[src/rtl/seg7_pkg.sv]
// Shared constants and types for the multiplexed 7-segment scan driver.
// Segment patterns are active-low, bit order g..a.
package seg7_pkg;

  localparam logic [6:0] SEG_OFF = 7'b1111111;

  // Index n holds the pattern for hex digit n.
  localparam logic [15:0][6:0] SEG_HEX = {
    7'b0001110,  // F
    7'b0000110,  // E
    7'b0100001,  // d
    7'b1000110,  // C
    7'b0000011,  // b
    7'b0001000,  // A
    7'b0010000,  // 9
    7'b0000000,  // 8
    7'b1111000,  // 7
    7'b0000010,  // 6
    7'b0010010,  // 5
    7'b0011001,  // 4
    7'b0110000,  // 3
    7'b0100100,  // 2
    7'b1111001,  // 1
    7'b1000000   // 0
  };

  typedef enum logic {
    DRIVE,
    BLANK
  } scan_state_e;

endpackage

[src/rtl/seg7_hex_decode.sv]
// Combinational hex nibble to active-low 7-segment decoder (full 0-F range).
module seg7_hex_decode
  import seg7_pkg::*;
(
  input  logic [3:0] nibble,
  output logic [6:0] seg_n
);

  assign seg_n = SEG_HEX[nibble];

endmodule

[src/rtl/seg7_scan_driver.sv]
// Multiplexed NUM_DIGITS x 7-segment scan driver with double-buffered data,
// per-slot ghost-suppression blank gap, registered outputs.
// Optional macro SEG7_LEADING_ZERO_BLANK_EN blanks leading-zero digits (k>0).
module seg7_scan_driver
  import seg7_pkg::*;
#(
  parameter int NUM_DIGITS = 2,
  parameter int SCAN_DIV   = 50000,
  parameter int BLANK_CYC  = 1000
) (
  input  logic                    clk,
  input  logic                    reset,
  input  logic [4*NUM_DIGITS-1:0] data_in,
  input  logic                    load,
  input  logic                    blank_in,
  output logic [6:0]              seg,
  output logic [NUM_DIGITS-1:0]   dig_en,
  output logic                    frame_done
);

  localparam int IDX_W = (NUM_DIGITS > 1) ? $clog2(NUM_DIGITS) : 1;
  localparam int CNT_W = $clog2(SCAN_DIV);
  localparam int DW    = 4 * NUM_DIGITS;
  localparam logic [CNT_W-1:0] CNT_LAST    = CNT_W'(SCAN_DIV - 1);
  localparam logic [CNT_W-1:0] BLANK_START = CNT_W'(SCAN_DIV - BLANK_CYC);
  localparam logic [IDX_W-1:0] IDX_LAST    = IDX_W'(NUM_DIGITS - 1);

  scan_state_e           state_q, state_d;
  logic [CNT_W-1:0]      cnt_q, cnt_d;
  logic [IDX_W-1:0]      idx_q, idx_d;
  logic [DW-1:0]         active_q, active_d;
  logic [DW-1:0]         pending_q, pending_d;
  logic                  pending_valid_q, pending_valid_d;
  logic [6:0]            seg_q, seg_d;
  logic [NUM_DIGITS-1:0] dig_en_q, dig_en_d;
  logic                  frame_done_q, frame_done_d;

  logic [3:0] cur_nibble;
  logic [6:0] dec_seg;
  logic       slot_end;
  logic       wrap;
  logic       lz_blank;

  always_comb begin
    cur_nibble = 4'h0;
    for (int k = 0; k < NUM_DIGITS; k++) begin
      if (idx_q == IDX_W'(k)) cur_nibble = active_q[4*k +: 4];
    end
  end

  seg7_hex_decode u_decode (
    .nibble (cur_nibble),
    .seg_n  (dec_seg)
  );

`ifdef SEG7_LEADING_ZERO_BLANK_EN
  // Current digit is a leading zero if it and every more significant nibble are zero.
  always_comb begin
    lz_blank = (idx_q != '0);
    for (int k = 0; k < NUM_DIGITS; k++) begin
      if (IDX_W'(k) >= idx_q && active_q[4*k +: 4] != 4'h0) lz_blank = 1'b0;
    end
  end
`else
  always_comb begin
    lz_blank = 1'b0;
  end
`endif

  always_comb begin
    slot_end        = (cnt_q == CNT_LAST);
    wrap            = slot_end && (idx_q == IDX_LAST);
    state_d         = state_q;
    cnt_d           = cnt_q + CNT_W'(1);
    idx_d           = idx_q;
    active_d        = active_q;
    pending_d       = pending_q;
    pending_valid_d = pending_valid_q;

    if (slot_end) begin
      cnt_d   = '0;
      state_d = DRIVE;
      idx_d   = wrap ? '0 : idx_q + IDX_W'(1);
    end else if (BLANK_CYC != 0 && cnt_d == BLANK_START) begin
      state_d = BLANK;
    end

    // A load landing on the wrap edge goes straight to the active frame.
    if (wrap) begin
      if (load) begin
        active_d = data_in;
      end else if (pending_valid_q) begin
        active_d = pending_q;
      end
      pending_valid_d = 1'b0;
    end else if (load) begin
      pending_d       = data_in;
      pending_valid_d = 1'b1;
    end

    frame_done_d = wrap;
    seg_d        = SEG_OFF;
    dig_en_d     = '1;
    if (!blank_in && state_q == DRIVE) begin
      seg_d = lz_blank ? SEG_OFF : dec_seg;
      for (int k = 0; k < NUM_DIGITS; k++) begin
        dig_en_d[k] = (idx_q != IDX_W'(k));
      end
    end
  end

  always_ff @(posedge clk) begin
    if (reset) begin
      state_q         <= DRIVE;
      cnt_q           <= '0;
      idx_q           <= '0;
      active_q        <= '0;
      pending_q       <= '0;
      pending_valid_q <= 1'b0;
      seg_q           <= SEG_OFF;
      dig_en_q        <= '1;
      frame_done_q    <= 1'b0;
    end else begin
      state_q         <= state_d;
      cnt_q           <= cnt_d;
      idx_q           <= idx_d;
      active_q        <= active_d;
      pending_q       <= pending_d;
      pending_valid_q <= pending_valid_d;
      seg_q           <= seg_d;
      dig_en_q        <= dig_en_d;
      frame_done_q    <= frame_done_d;
    end
  end

  assign seg        = seg_q;
  assign dig_en     = dig_en_q;
  assign frame_done = frame_done_q;

endmodule

[config.mk]
export PLATFORM = asap7
export DESIGN_NAME = seg7_scan_driver
export DESIGN_NICKNAME = d
export VERILOG_FILES = /design/src/rtl/seg7_pkg.sv /design/src/rtl/seg7_hex_decode.sv /design/src/rtl/seg7_scan_driver.sv
export SDC_FILE = /design/constraint.sdc
export NUM_CORES = 1
export LEC_CHECK = 0
export ABC_AREA = 1
export BUFFER_PORTS_ARGS = -buffer_cell BUFx2_ASAP7_75t_R
export CAP_MARGIN = 20
export CORE_MARGIN = 1
export CORE_UTILIZATION = 65
export CORNER = TC
export CTS_CLUSTER_SIZE = 14
export DETAILED_ROUTE_END_ITERATION = 10
export HOLD_SLACK_MARGIN = 6.0
export PLACE_DENSITY = 0.87
export REMOVE_ABC_BUFFERS = 1
export SYNTH_ARGS = -nofsm -noshare
export SYNTH_HDL_FRONTEND = slang
export SYNTH_HIERARCHICAL = 1
export SYNTH_MINIMUM_KEEP_SIZE = 0
export SYNTH_SLANG_ARGS = --single-unit
[constraint.sdc]
# times in ps, capacitances in fF
create_clock -name clk -period 715 [get_ports clk]
set_clock_uncertainty 10 [all_clocks]
set_input_delay 143 -clock clk [delete_from_list [all_inputs] [get_ports clk]]
set_output_delay 143 -clock clk [all_outputs]
set_load 3 [all_outputs]
==> results of run 1 <==
-- cell type report --
type	instances	area, um2	share of cell area, %
well taps	54	1.57	3.87
multi-input cells	204	21.2	52.0
inverters	39	2.00	4.91
clock buffers	8	1.31	3.22
flip-flops and latches	45	13.1	32.2
repair buffers	21	1.53	3.76
-- registers in the layout, indices dropped and copies added (netlist names) --
| register | cells |
|---|---|
| cnt_q | 16 |
| active_q | 8 |
| pending_q | 8 |
| seg | 7 |
| dig_en | 2 |
| frame_done | 1 |
| idx_q | 1 |
| pending_valid_q | 1 |
| state_q | 1 |
-- path summary, 6_finish.rpt --
kind | cells after the start | to | startpoint | slack (ps)
min reg2reg | 1 | state_q$_SDFFE_PP0P_ | state_q$_SDFFE_PP0P_ | 42
max | 8 | active_q[7]$_SDFFE_PP0P_ | cnt_q[14]$_SDFF_PP0_ | 398
max reg2reg | 8 | active_q[7]$_SDFFE_PP0P_ | cnt_q[14]$_SDFF_PP0_ | 398
min | 1 | state_q$_SDFFE_PP0P_ | state_q$_SDFFE_PP0P_ | 42
-- critical path: cells and delay by family, from the launching register on --
family	cells	cell delay, ps
buffers and inverters	1	15
AOI/OAI and AO/OA	1	58
and+or+nand+nor	6	141
DFF	1	77
-- per-stage QoR --
| step | power [mW] | worst slack (ps) |
|---|---|---|
| floorplan | 0.0882 | 424 |
| global placement | 0.0916 | 370 |
| detailed placement | 0.0917 | 366 |
| CTS | 0.150 | 399 |
| global route | 0.153 | 388 |
| finish | 0.150 | 398 |
-- layer usage --
metal  vias up  global-route usage (%)  part of all wire [%]
M1         966                       -                     -
M3          64                    13.9                    47
M4          13                    2.90                   6.9
M5           0                    1.99                   2.0
M7           -                       0                     0
M2        1180                    17.6                    43
M6           0                       0                     0
-- cell usage after synthesis, types with 2 or more instances --
| library cell | n |
|---|---|
| NAND3x1_ASAP7_75t_R | 3 |
| NOR3x1_ASAP7_75t_R | 3 |
| NAND2x1_ASAP7_75t_R | 34 |
| OA21x2_ASAP7_75t_R | 12 |
| AO21x1_ASAP7_75t_R | 11 |
| XOR2x2_ASAP7_75t_R | 4 |
| AND2x4_ASAP7_75t_R | 4 |
| INVx1_ASAP7_75t_R | 31 |
| NOR2x1_ASAP7_75t_R | 43 |
| AND3x1_ASAP7_75t_R | 18 |
| AND4x1_ASAP7_75t_R | 2 |
| XNOR2x2_ASAP7_75t_R | 3 |
| DFFHQNx1_ASAP7_75t_R | 45 |
| NOR2x2_ASAP7_75t_R | 13 |
| BUFx6f_ASAP7_75t_R | 2 |
| INVx3_ASAP7_75t_R | 2 |
| OAI22x1_ASAP7_75t_R | 2 |
| NAND2x2_ASAP7_75t_R | 4 |
| BUFx12f_ASAP7_75t_R | 3 |
| OAI21x1_ASAP7_75t_R | 15 |
| AOI21x1_ASAP7_75t_R | 11 |
| AND2x2_ASAP7_75t_R | 17 |
| INVx4_ASAP7_75t_R | 2 |
| BUFx2_ASAP7_75t_R | 6 |
| INVx2_ASAP7_75t_R | 3 |
-- power groups by stage --
stage	logic, mW	registers (mW)	clock network, mW
2_1_floorplan	0.00829	0.0799	0
3_3_place_gp	0.0115	0.0800	0
3_5_place_dp	0.0116	0.0801	0
4_1_cts	0.0117	0.0767	0.0621
5_1_grt	0.0122	0.0768	0.0639
6_report	0.0116	0.0767	0.0613
-- kinds of logic (layout without fill, tap and decap cells) --
| logic type | after synthesis | after routing | synth area share, % |
|---|---|---|---|
| simple gates | 144 | 144 | 37.8 |
| compound gates | 53 | 53 | 15.1 |
| buf+inv | 51 | 68 | 9.51 |
| flops | 45 | 45 | 34.6 |
| xor+xnor | 7 | 7 | 2.96 |
==> summary by stage, run 1 <==
Outcome
The flow ran to the end, and the final reports show no timing, DRC or antenna violations.

Power and ir drop
In this run switching power makes up 22.1% of total power. The worst-case IR drop observed on VDD is 1.09 mV. The switching power total is 0.0331 mW.

The clock network burns 41.0% of the power. Per report_power, the sequential group accounts for 51.3% of the total. The static leakage is 36.5 nW. Dividing total power by cell area gives a power density of 3680 mW/mm2. The internal cell power is 0.116 mW. In this run, the combinational gates consume 7.7% of the power.

Worst setup path
The startpoint type of the worst setup path is a register. Data on the critical path is required at its endpoint by 748 ps. The critical path class is reg2reg.

The delay contributed by the slowest stage of the critical path is 77 ps. The arrival time reported for the critical path endpoint is 350 ps. Along the worst path, the maximum fanout reaches 16.

Walking the worst path, the cells encountered are INVx3, AND4x1, NAND2x2, NOR2x2, NAND2x2, AO21x2, AND2x2, NOR2x2. The slowest stage of the critical path is the DFFHQNx1_ASAP7_75t_R cell. The critical path capture point type is a register.

STA
The maximum clock frequency is 3.15 GHz. The final-report hold violation count came to 0. Setup violations remaining at the end of the flow were counted as 0.

The count of final max-slew check failures is 0. The worst path in the final design needs a cycle of 317 ps, including I/O delays and setup. The worst hold-check slack is 42.1 ps. Setup repair after global routing left no endpoint under its margin.

The final critical path takes up 44.3% of the cycle. For the pin with the worst max-slew slack, the measured transition is 122 ps. Measured against its own limit, the worst slew margin works out to 61.8%. The setup total negative slack is 0 ps.

Yosys
Of the post-synthesis cell area, the dominant cell type holds 34.6%. For this run, the number of Yosys warnings is 33. The cell taking the most area after synthesis is DFFHQNx1_ASAP7_75t_R. The average cell area after synthesis is 0.126 um2. The post-synth design cell area is 37.9 um2. In the synthesized netlist the dominant register cell turns out to be DFFHQNx1_ASAP7_75t_R.

In the synthesized netlist the async set-or-reset flop fraction comes to 0%. The number of instances in the synthesized netlist is 300. The fraction of the yosys area taken by sequential cells is 34.6%. By area the synthesized netlist is led by DFFHQNx1_ASAP7_75t_R 35%, NOR2x1_ASAP7_75t_R 9.9%, NAND2x1_ASAP7_75t_R 7.9%.

The flip-flop and latch count after synthesis is 45. The number of different library cells used by synthesis comes to 32.

Clocking
The buffer type at the clock tree root is BUFx2_ASAP7_75t_R. The clock network latency to the later pin of the worst-skew pair is 57 ps. Counting the buffers created by CTS gives 5. The CTS clock-pin slew for the worst setup and hold paths is 42 ps. The maximum root-to-sink buffer count is 2.

The H-tree depth reported by CTS is 2. TritonCTS built the clock tree. After clock tree synthesis, the repair step resized 0 gates.

In this run, post-CTS hold repair placed 0 buffers. Counting every sink on the clock net gives 45. The setup fix buffers added after clock tree synthesis is 0.

Drt
Before antenna repair, the detailed router went through 2 iterations. Wires add up to 509 um. The number of vias per cell is 5.99.

The M4 routed wirelength is 35 um. The number of DRC markers after the initial detailed-route iteration is 44. After detailed routing, the wire length on M2 is 221 um.

Once detail routing completed, the nets flagged for antenna violations numbered 0. Dividing the detail-routed wire length by the instance count gives 1.37 um. The detailed router placed 2223 vias in this run.

The detailed-route DRC error count is 0. The sum of M3 wire segment lengths after detailed routing is 241 um.

Global routing
The first-pass GRT wire length is 867 um. The remaining global-route overflow is 0. The largest net degree at the start of global routing is 28.

Global routing consumed, over all layers together, 7.43% of the routing resources. The number of global-route vias before repair is 2041.

Floorplanning
The area of the placeable core is 55.1 um2. The vertical die dimension is 9.63 um. The floorplan step defined a die boundary enclosing 92.8 um2. After floorplanning, the core was divided into 27 placement rows. 22 I/O pins were placed. The initial utilization of the core area, before any placement, comes to 68.7%. The x dimension of the die is 9.63 um.

Layout
The net count of the finished layout is 328. Leaving out fill and tap cells, the most frequent cell in the layout is DFFHQNx1_ASAP7_75t_R. The post-synthesis to final-layout area growth is 7.43%.

The number of filler instances in the final layout is 300. In the layout the commonest cells are 45 x DFFHQNx1_ASAP7_75t_R, 43 x NOR2x1_ASAP7_75t_R, 34 x NAND2x1_ASAP7_75t_R. Cells fill 73.8% of the core in the end. The final standard cell count with taps included and fillers excluded is 371. The final design area excluding fillers is 40.7 um2.

The fraction of final layout cells with drive strength greater than 1 is 30.9%. 0 antenna diodes ended up in the layout.

Placement
At the end of routability-driven placement, the weighted congestion stood at 0.556. The instance area at placement is 39.4 um2. The HPWL reported at the end of detailed placement is 379 um. The count of input and output buffers is 21. The total instance count after detailed placement is 363.

Hold path
The type of the most critical hold path is reg2reg.

Run
The tool flagged a number of max-cap violations equal to 0.
Note: power is estimated with default switching activity, not from simulation.
==> run 2: changes to the inputs <==
Settings changed: CORE_UTILIZATION 65 to 60, PLACE_DENSITY 0.87 to 0.81.
Clock period 715 ps to 310 ps, I/O delays scaled along.
==> summary by stage, run 2 (synthesis gave the netlist of run 1 again) <==
Clocking
The number of clock buffers inserted by TritonCTS is 5. The TritonCTS clock tree is built. The buffer type at the clock tree root is BUFx2_ASAP7_75t_R. Clock latency on the worst-skew pair, taken at its later pin, is 55 ps.

After clock tree synthesis, the clock-pin slew on the worst setup and hold paths is 40 ps. Buffers added to address setup during post-CTS repair amount to 0. After clock tree synthesis, the repair step resized 0 gates. In this run the deepest clock path goes through 2 buffers. The H-tree depth reported by CTS is 2. Hold repair after CTS inserted 0 buffers. The total clock sinks is 45.

Layout
The post-route netlist has 33.0% of its cells at a drive strength greater than 1. The library cells used most frequently in the layout, excluding fill and tap cells, are 45 x DFFHQNx1_ASAP7_75t_R, 43 x NOR2x1_ASAP7_75t_R, 34 x NAND2x1_ASAP7_75t_R. Counting flops per register, the top entry is cnt_q. Once layout is complete, the utilization of the core stands at 66.4%. In the final layout, the registers with the most flip-flops are cnt_q (16), active_q (8), pending_q (8). For this run, the post-layout net count is 338. The post-synthesis to final-layout area growth is 8.24%.

The register with the most flip-flops in the layout has 16 of them. The most common cell after layout, fill and taps aside is DFFHQNx1_ASAP7_75t_R. The repair_antennas step left the layout with diodes totalling 0.

Worst setup path
The startpoint type of the worst setup path is a register. The endpoint identified for the worst register-to-register timing path is seg[3]$_SDFF_PP1_. The worst setup path is captured at a register. The top fanout value on the critical path is 8. The slowest stage of the critical path is the DFFHQNx1_ASAP7_75t_R cell.

The critical path in this run is classified as reg2reg. The setup slack of the worst register-to-register path is 13 ps. Data on the critical path arrives at its endpoint at 327 ps.

In this run the critical register-to-register path is launched from idx_q$_SDFFE_PP0P_. The data required time at the worst endpoint is 340 ps. The number of cells on the worst reg-to-reg path is 8. The critical path goes through INVx2, AOI21x1, INVx8, OAI21x1, AOI21x1, OAI21x1, INVx1, NAND2x1. The delay contributed by the slowest stage of the critical path is 79 ps.

STA
The setup total negative slack is 0 ps. Setup violations remaining at the end of the flow were counted as 0. The part of the cycle the worst path needs is 95.7%. Setup repair after global routing left no endpoint under its margin. The count of final max-slew check failures is 0.

The final setup slack of the worst path is 13.4 ps. The final-report hold violation count was 0. Counting I/O delays and the setup requirement, the final critical path takes 297 ps.

Timing would allow up to 3.37 GHz. The worst slew margin relative to its limit is 66.9%. The slew at the pin closest to its max-slew limit is 106 ps.

Placement
The count of input and output buffers is 21. The congestion estimate from routability-driven global placement came to 0.566. The pre-CTS setup slack is 19.8 ps. The wire-length estimate of the detail-placed layout is 402 um.

Floorplanning
The starting density of the core is 61.4%. 22 I/O pins were placed. The area of the placeable core is 61.7 um2. The die is 9.95 um wide. The number of cell rows is 29.

The vertical die dimension is 9.95 um. The floorplan step defined a die boundary enclosing 98.9 um2.

Drt
After detailed routing, the number of remaining DRC violations is 0. The pre-antenna-repair detailed-routing pass consisted of 3 iterations. The total routed wirelength is 503 um. Dividing the detail-routed wire length by the instance count gives 1.31 um. The number of vias per cell is 5.73. The number of DRC markers after the initial detailed-route iteration is 52. The count of nets left with antenna violations once routing finished came out at 0. The routed layout has 2205 vias.

Power and ir drop
IR analysis of the VDD net gives a maximum drop of 2.34 mV. Power spread over the standard cell area amounts to 6970 mW/mm2. Summed over all cells, the static leakage comes to 37.1 nW.

Global routing
Entering global routing, the biggest net connects 18 pins. The remaining global-route overflow is 0. The first-pass GRT wire length is 901 um.

The number of global-route vias before repair came to 2084. The all-layer global routing usage is 6.87%.

Outcome
The flow ran to the end, and the final reports show no timing, DRC or antenna violations.

Hold path
The endpoint of the worst hold path is frame_done$_SDFF_PP0_. The worst hold path passes through 2 cells. The hold path startpoint is reset. The path class of the tightest hold or removal check is in2reg.

Run
The count of maximum capacitance violations is 0.
-- run 2: cell count changes in the layout (fill, tap and decap cells not counted) --
cell	delta
BUFx4f_ASAP7_75t_R	+1
BUFx3_ASAP7_75t_R	+10
BUFx24_ASAP7_75t_R	-2
INVx3_ASAP7_75t_R	+1
-- run 2: critical path, delay by kind of cell, from the launching register on --
family / cells / cell delay [ps]
DFF: 1 / 79
and+or+nand+nor: 1 / 12
buffers and inverters: 3 / 60
AOI/OAI and AO/OA: 4 / 118
-- run 2: layout make-up --
class / count / area, um2
multi-input combinational: 204 / 21.2
clock buffer: 7 / 0.554
timing repair buffer: 31 / 2.41
tap: 58 / 1.69
inverter: 39 / 2.00
fill: 361 / 20.7
sequential: 45 / 13.1
clock inverter: 1 / 0.0729
-- run 2: how the worst max path moves through the flow --
stage / cells after the start / start / endpoint
3_5_place_dp: 8 / idx_q$_SDFFE_PP0P_ / seg[3]$_SDFF_PP1_
6_report: 8 / idx_q$_SDFFE_PP0P_ / seg[3]$_SDFF_PP1_
3_3_place_gp: 8 / idx_q$_SDFFE_PP0P_ / seg[3]$_SDFF_PP1_
4_1_cts: 8 / idx_q$_SDFFE_PP0P_ / seg[3]$_SDFF_PP1_
5_1_grt: 8 / idx_q$_SDFFE_PP0P_ / seg[3]$_SDFF_PP1_
2_1_floorplan: 8 / cnt_q[6]$_SDFF_PP0_ / active_q[0]$_SDFFE_PP0P_
-- run 2: metal layers --
layer / routed length [um] / track usage [%]
M6: 0 / 0
M3: 235 / 12.9
M2: 213 / 16.3
M7: 0 / 0
M5: 9 / 1.68
M4: 44 / 2.73
-- run 2: report_power, final --
| group | switching [mW] | internal, mW | total, mW | leakage, nW |
|---|---|---|---|---|
| clock network | 0.0545 | 0.0268 | 0.0813 | 0.622 |
| registers | 0.00305 | 0.174 | 0.177 | 9.95 |
| logic | 0.0155 | 0.0120 | 0.0275 | 26.5 |
| total | 0.0730 | 0.213 | 0.286 | 37.1 |
-- run 2: metrics by stage --
| stage | hold WS [ps] | cells | power (mW) | area, um2 |
|---|---|---|---|---|
| after floorplan | 41.7 | 288 | 0.203 | 36.3 |
| after global placement | 43.6 | 377 | 0.212 | 40.4 |
| after detailed placement | 43.8 | 377 | 0.212 | 40.4 |
| after CTS | 10.6 | 385 | 0.288 | 41.0 |
| after global routing | 9.06 | 385 | 0.294 | 41.0 |
| final | 12.8 | 385 | 0.286 | 41.0 |
==> run 3: changes to the inputs <==
--- a/config.mk
+++ b/config.mk
@@ -14,4 +14,5 @@
 export CTS_CLUSTER_SIZE = 14
 export DETAILED_ROUTE_END_ITERATION = 10
+export GPL_ROUTABILITY_DRIVEN = 0
 export HOLD_SLACK_MARGIN = 6.0
 export PLACE_DENSITY = 0.81
==> constraint.sdc (replaced) <==
# times in ps, capacitances in fF
create_clock -name clk -period 310 [get_ports clk]
set_clock_uncertainty 10 [all_clocks]
set_input_delay 46.5 -clock clk [delete_from_list [all_inputs] [get_ports clk]]
set_output_delay 46.5 -clock clk [all_outputs]
set_load 3 [all_outputs]
==> summary by stage, run 3 (synthesis gave the netlist of run 1 again) <==
STA
The worst slew margin relative to its limit is 68.9%. The final-report hold violation count came to 0. The final critical path takes up 94.7% of the cycle. Derived from the worst setup path, the maximum achievable clock frequency is 3.41 GHz. The clock period could shrink to 294 ps. The setup total negative slack is 0 ps. The slew at the pin closest to its max-slew limit is 99.4 ps. The count of final max-slew check failures is 0. Setup repair after global routing left no endpoint under its margin. The final setup violation count is 0.

Global routing
The number of global-route vias before repair was 2090. The remaining global-route overflow is 0. Entering global routing, the biggest net connects 18 pins. Global routing used 6.77% of the available tracks across all layers. The first global-routing pass estimated 877 um of wire.

Hold path
In this run the worst hold path is classified as in2reg.

Drt
Detailed routing inserted a total of 2266 vias. The number of vias per cell is 5.74. In this run the remaining antenna-violating nets after routing total 0.

The pre-antenna-repair detailed-routing pass consisted of 2 iterations. For this block, the routed nets add up to 508 um of wire. The number of DRC markers after the initial detailed-route iteration is 40. After detailed routing, the average wire length per cell comes to 1.29 um. The detailed-route DRC error count is 0.

Clocking
TritonCTS created 5 clock buffers. The total clock sinks is 45. In this run the number of H-tree levels came out at 2. TritonCTS built the clock tree. The clock reaches the later pin of the worst-skew pair after 57 ps. The CTS clock-pin slew for the worst setup and hold paths is 44 ps. In this run the clock root is driven by a BUFx2_ASAP7_75t_R.

Gates resized during post-CTS repair numbered 0. The maximum root-to-sink buffer count is 2.

Worst setup path
The critical path capture point type is a register. The startpoint type of the worst setup path is a register. In this run the worst path has a maximum fanout of 6. At the worst endpoint, the required time is 341 ps.

The worst setup path is of the reg2reg kind. STA puts the critical path data arrival time at 325 ps.

Layout
The post-synthesis to final-layout area growth is 11.4%. The fraction of final layout cells with drive strength greater than 1 is 35.0%. 0 antenna diodes ended up in the layout. Counting the fill cells in the layout gives 325.

The number of nets in the finished design is 348. The top cell types in the final layout, fill and taps aside, are 45 x DFFHQNx1_ASAP7_75t_R, 43 x NOR2x1_ASAP7_75t_R, 34 x NAND2x1_ASAP7_75t_R. The most common cell after layout, fill and taps aside is DFFHQNx1_ASAP7_75t_R. The largest registers in the layout are cnt_q (16), active_q (8), pending_q (8). The final standard cell count with taps included and fillers excluded is 395. The register containing the most flip-flops in the final layout is cnt_q. The flip-flop count of the largest register after layout is 16. The area used by sequential logic in the layout is 13.1 um2. The area occupied by multi-input gates is 21.2 um2.

Floorplanning
Measured along the x axis, the die boundary spans 9.95 um. The starting density of the core is 61.4%. The vertical die dimension is 9.95 um. 22 I/O pins were placed. In this run the core area contains 29 standard-cell rows. The total area inside the core boundary comes to 61.7 um2. The die covers 98.9 um2.

Outcome
The flow ran to the end, and the final reports show no timing, DRC or antenna violations.

Power and ir drop
The portion of total power attributed to sequential cells is 55.5%. The switching power total is 0.0765 mW. The power density relative to cell area is 7550 mW/mm2. The static leakage is 39.2 nW.

Cell internal power was estimated by the tool at 0.242 mW. VDD sags by at most 2.36 mV. The switching fraction of total power is 24.0%.

Per report_power, the clock group accounts for 35.6% of the total. The combinational share of power is 8.9%.

Placement
In this run, placement finished with an instance count of 380. In this run the tool buffered the top-level ports with 21 buffer cells. The HPWL reported at the end of detailed placement is 400 um.

Run
Across the run, the number of max-cap violations was 0.
-- run 3: final timing paths --
path / start / end / slack, ps / cells after the start
hold reg to reg: state_q$_SDFFE_PP0P_ / state_q$_SDFFE_PP0P_ / 45 / 1
setup reg to reg: cnt_q[0]$_SDFF_PP0_ / state_q$_SDFFE_PP0P_ / 16 / 9
setup / recovery: cnt_q[0]$_SDFF_PP0_ / state_q$_SDFFE_PP0P_ / 16 / 9
hold / removal: data_in[0] / pending_q[0]$_SDFFE_PP0P_ / 10 / 3
-- run 3: metal layers --
layer	global-route usage, %	wire length, um	up-vias
M1	-	-	1006
M7	0	0	-
M5	2.29	11	0
M3	12.8	234	57
M4	2.19	35	14
M6	0	0	0
M2	15.8	227	1189
-- run 3: power by group through the flow --
stage,logic [mW],registers [mW],clock network (mW)
floorplan,0.0191,0.184,0
global placement,0.0276,0.185,0
detailed placement,0.0277,0.185,0
CTS,0.0279,0.177,0.115
global route,0.0299,0.177,0.120
finish,0.0283,0.177,0.113
-- run 3: area by class of cell --
class | count | share of cell area, %
sequential | 45 | 31.1
timing repair buffer | 41 | 7.64
multi-input combinational | 204 | 50.2
tap | 58 | 4.01
clock inverter | 1 | 0.173
inverter | 39 | 4.74
clock buffer | 7 | 2.18
-- run 3: metrics by stage --
stage / hold slack, ps / setup slack, ps / total power [mW] / utilization [%] / cell area [um2]
after global placement: 43.6 / 17.9 / 0.212 / 65.8 / 40.6
after detailed placement: 46.7 / 18.1 / 0.212 / 65.8 / 40.6
after floorplan: 33.9 / 19.3 / 0.203 / - / 36.3
after CTS: 8.35 / 10.4 / 0.320 / 67.5 / 41.7
after global routing: 5.53 / 4.39 / 0.327 / 68.3 / 42.2
final: 10.5 / 16.4 / 0.319 / 68.3 / 42.2
-- run 3: what timing repair did --
item,4_1_cts,5_1_grt
setup endpoints to repair,0,1
setup buffers,0,3
endpoints found under the hold margin,1,3
hold buffers,1,3
-- run 3: worst max-delay path: stages, from the launching register on --
cell	delay (ps)
DFFHQNx1_ASAP7_75t_R	74
NOR2x2_ASAP7_75t_R	31
AND2x4_ASAP7_75t_R	30
NAND2x1_ASAP7_75t_R	31
NOR2x1_ASAP7_75t_R	33
NOR3x1_ASAP7_75t_R	19
NAND2x1_ASAP7_75t_R	12
NOR2x1_ASAP7_75t_R	12
NAND2x1_ASAP7_75t_R	11
AOI21x1_ASAP7_75t_R	13
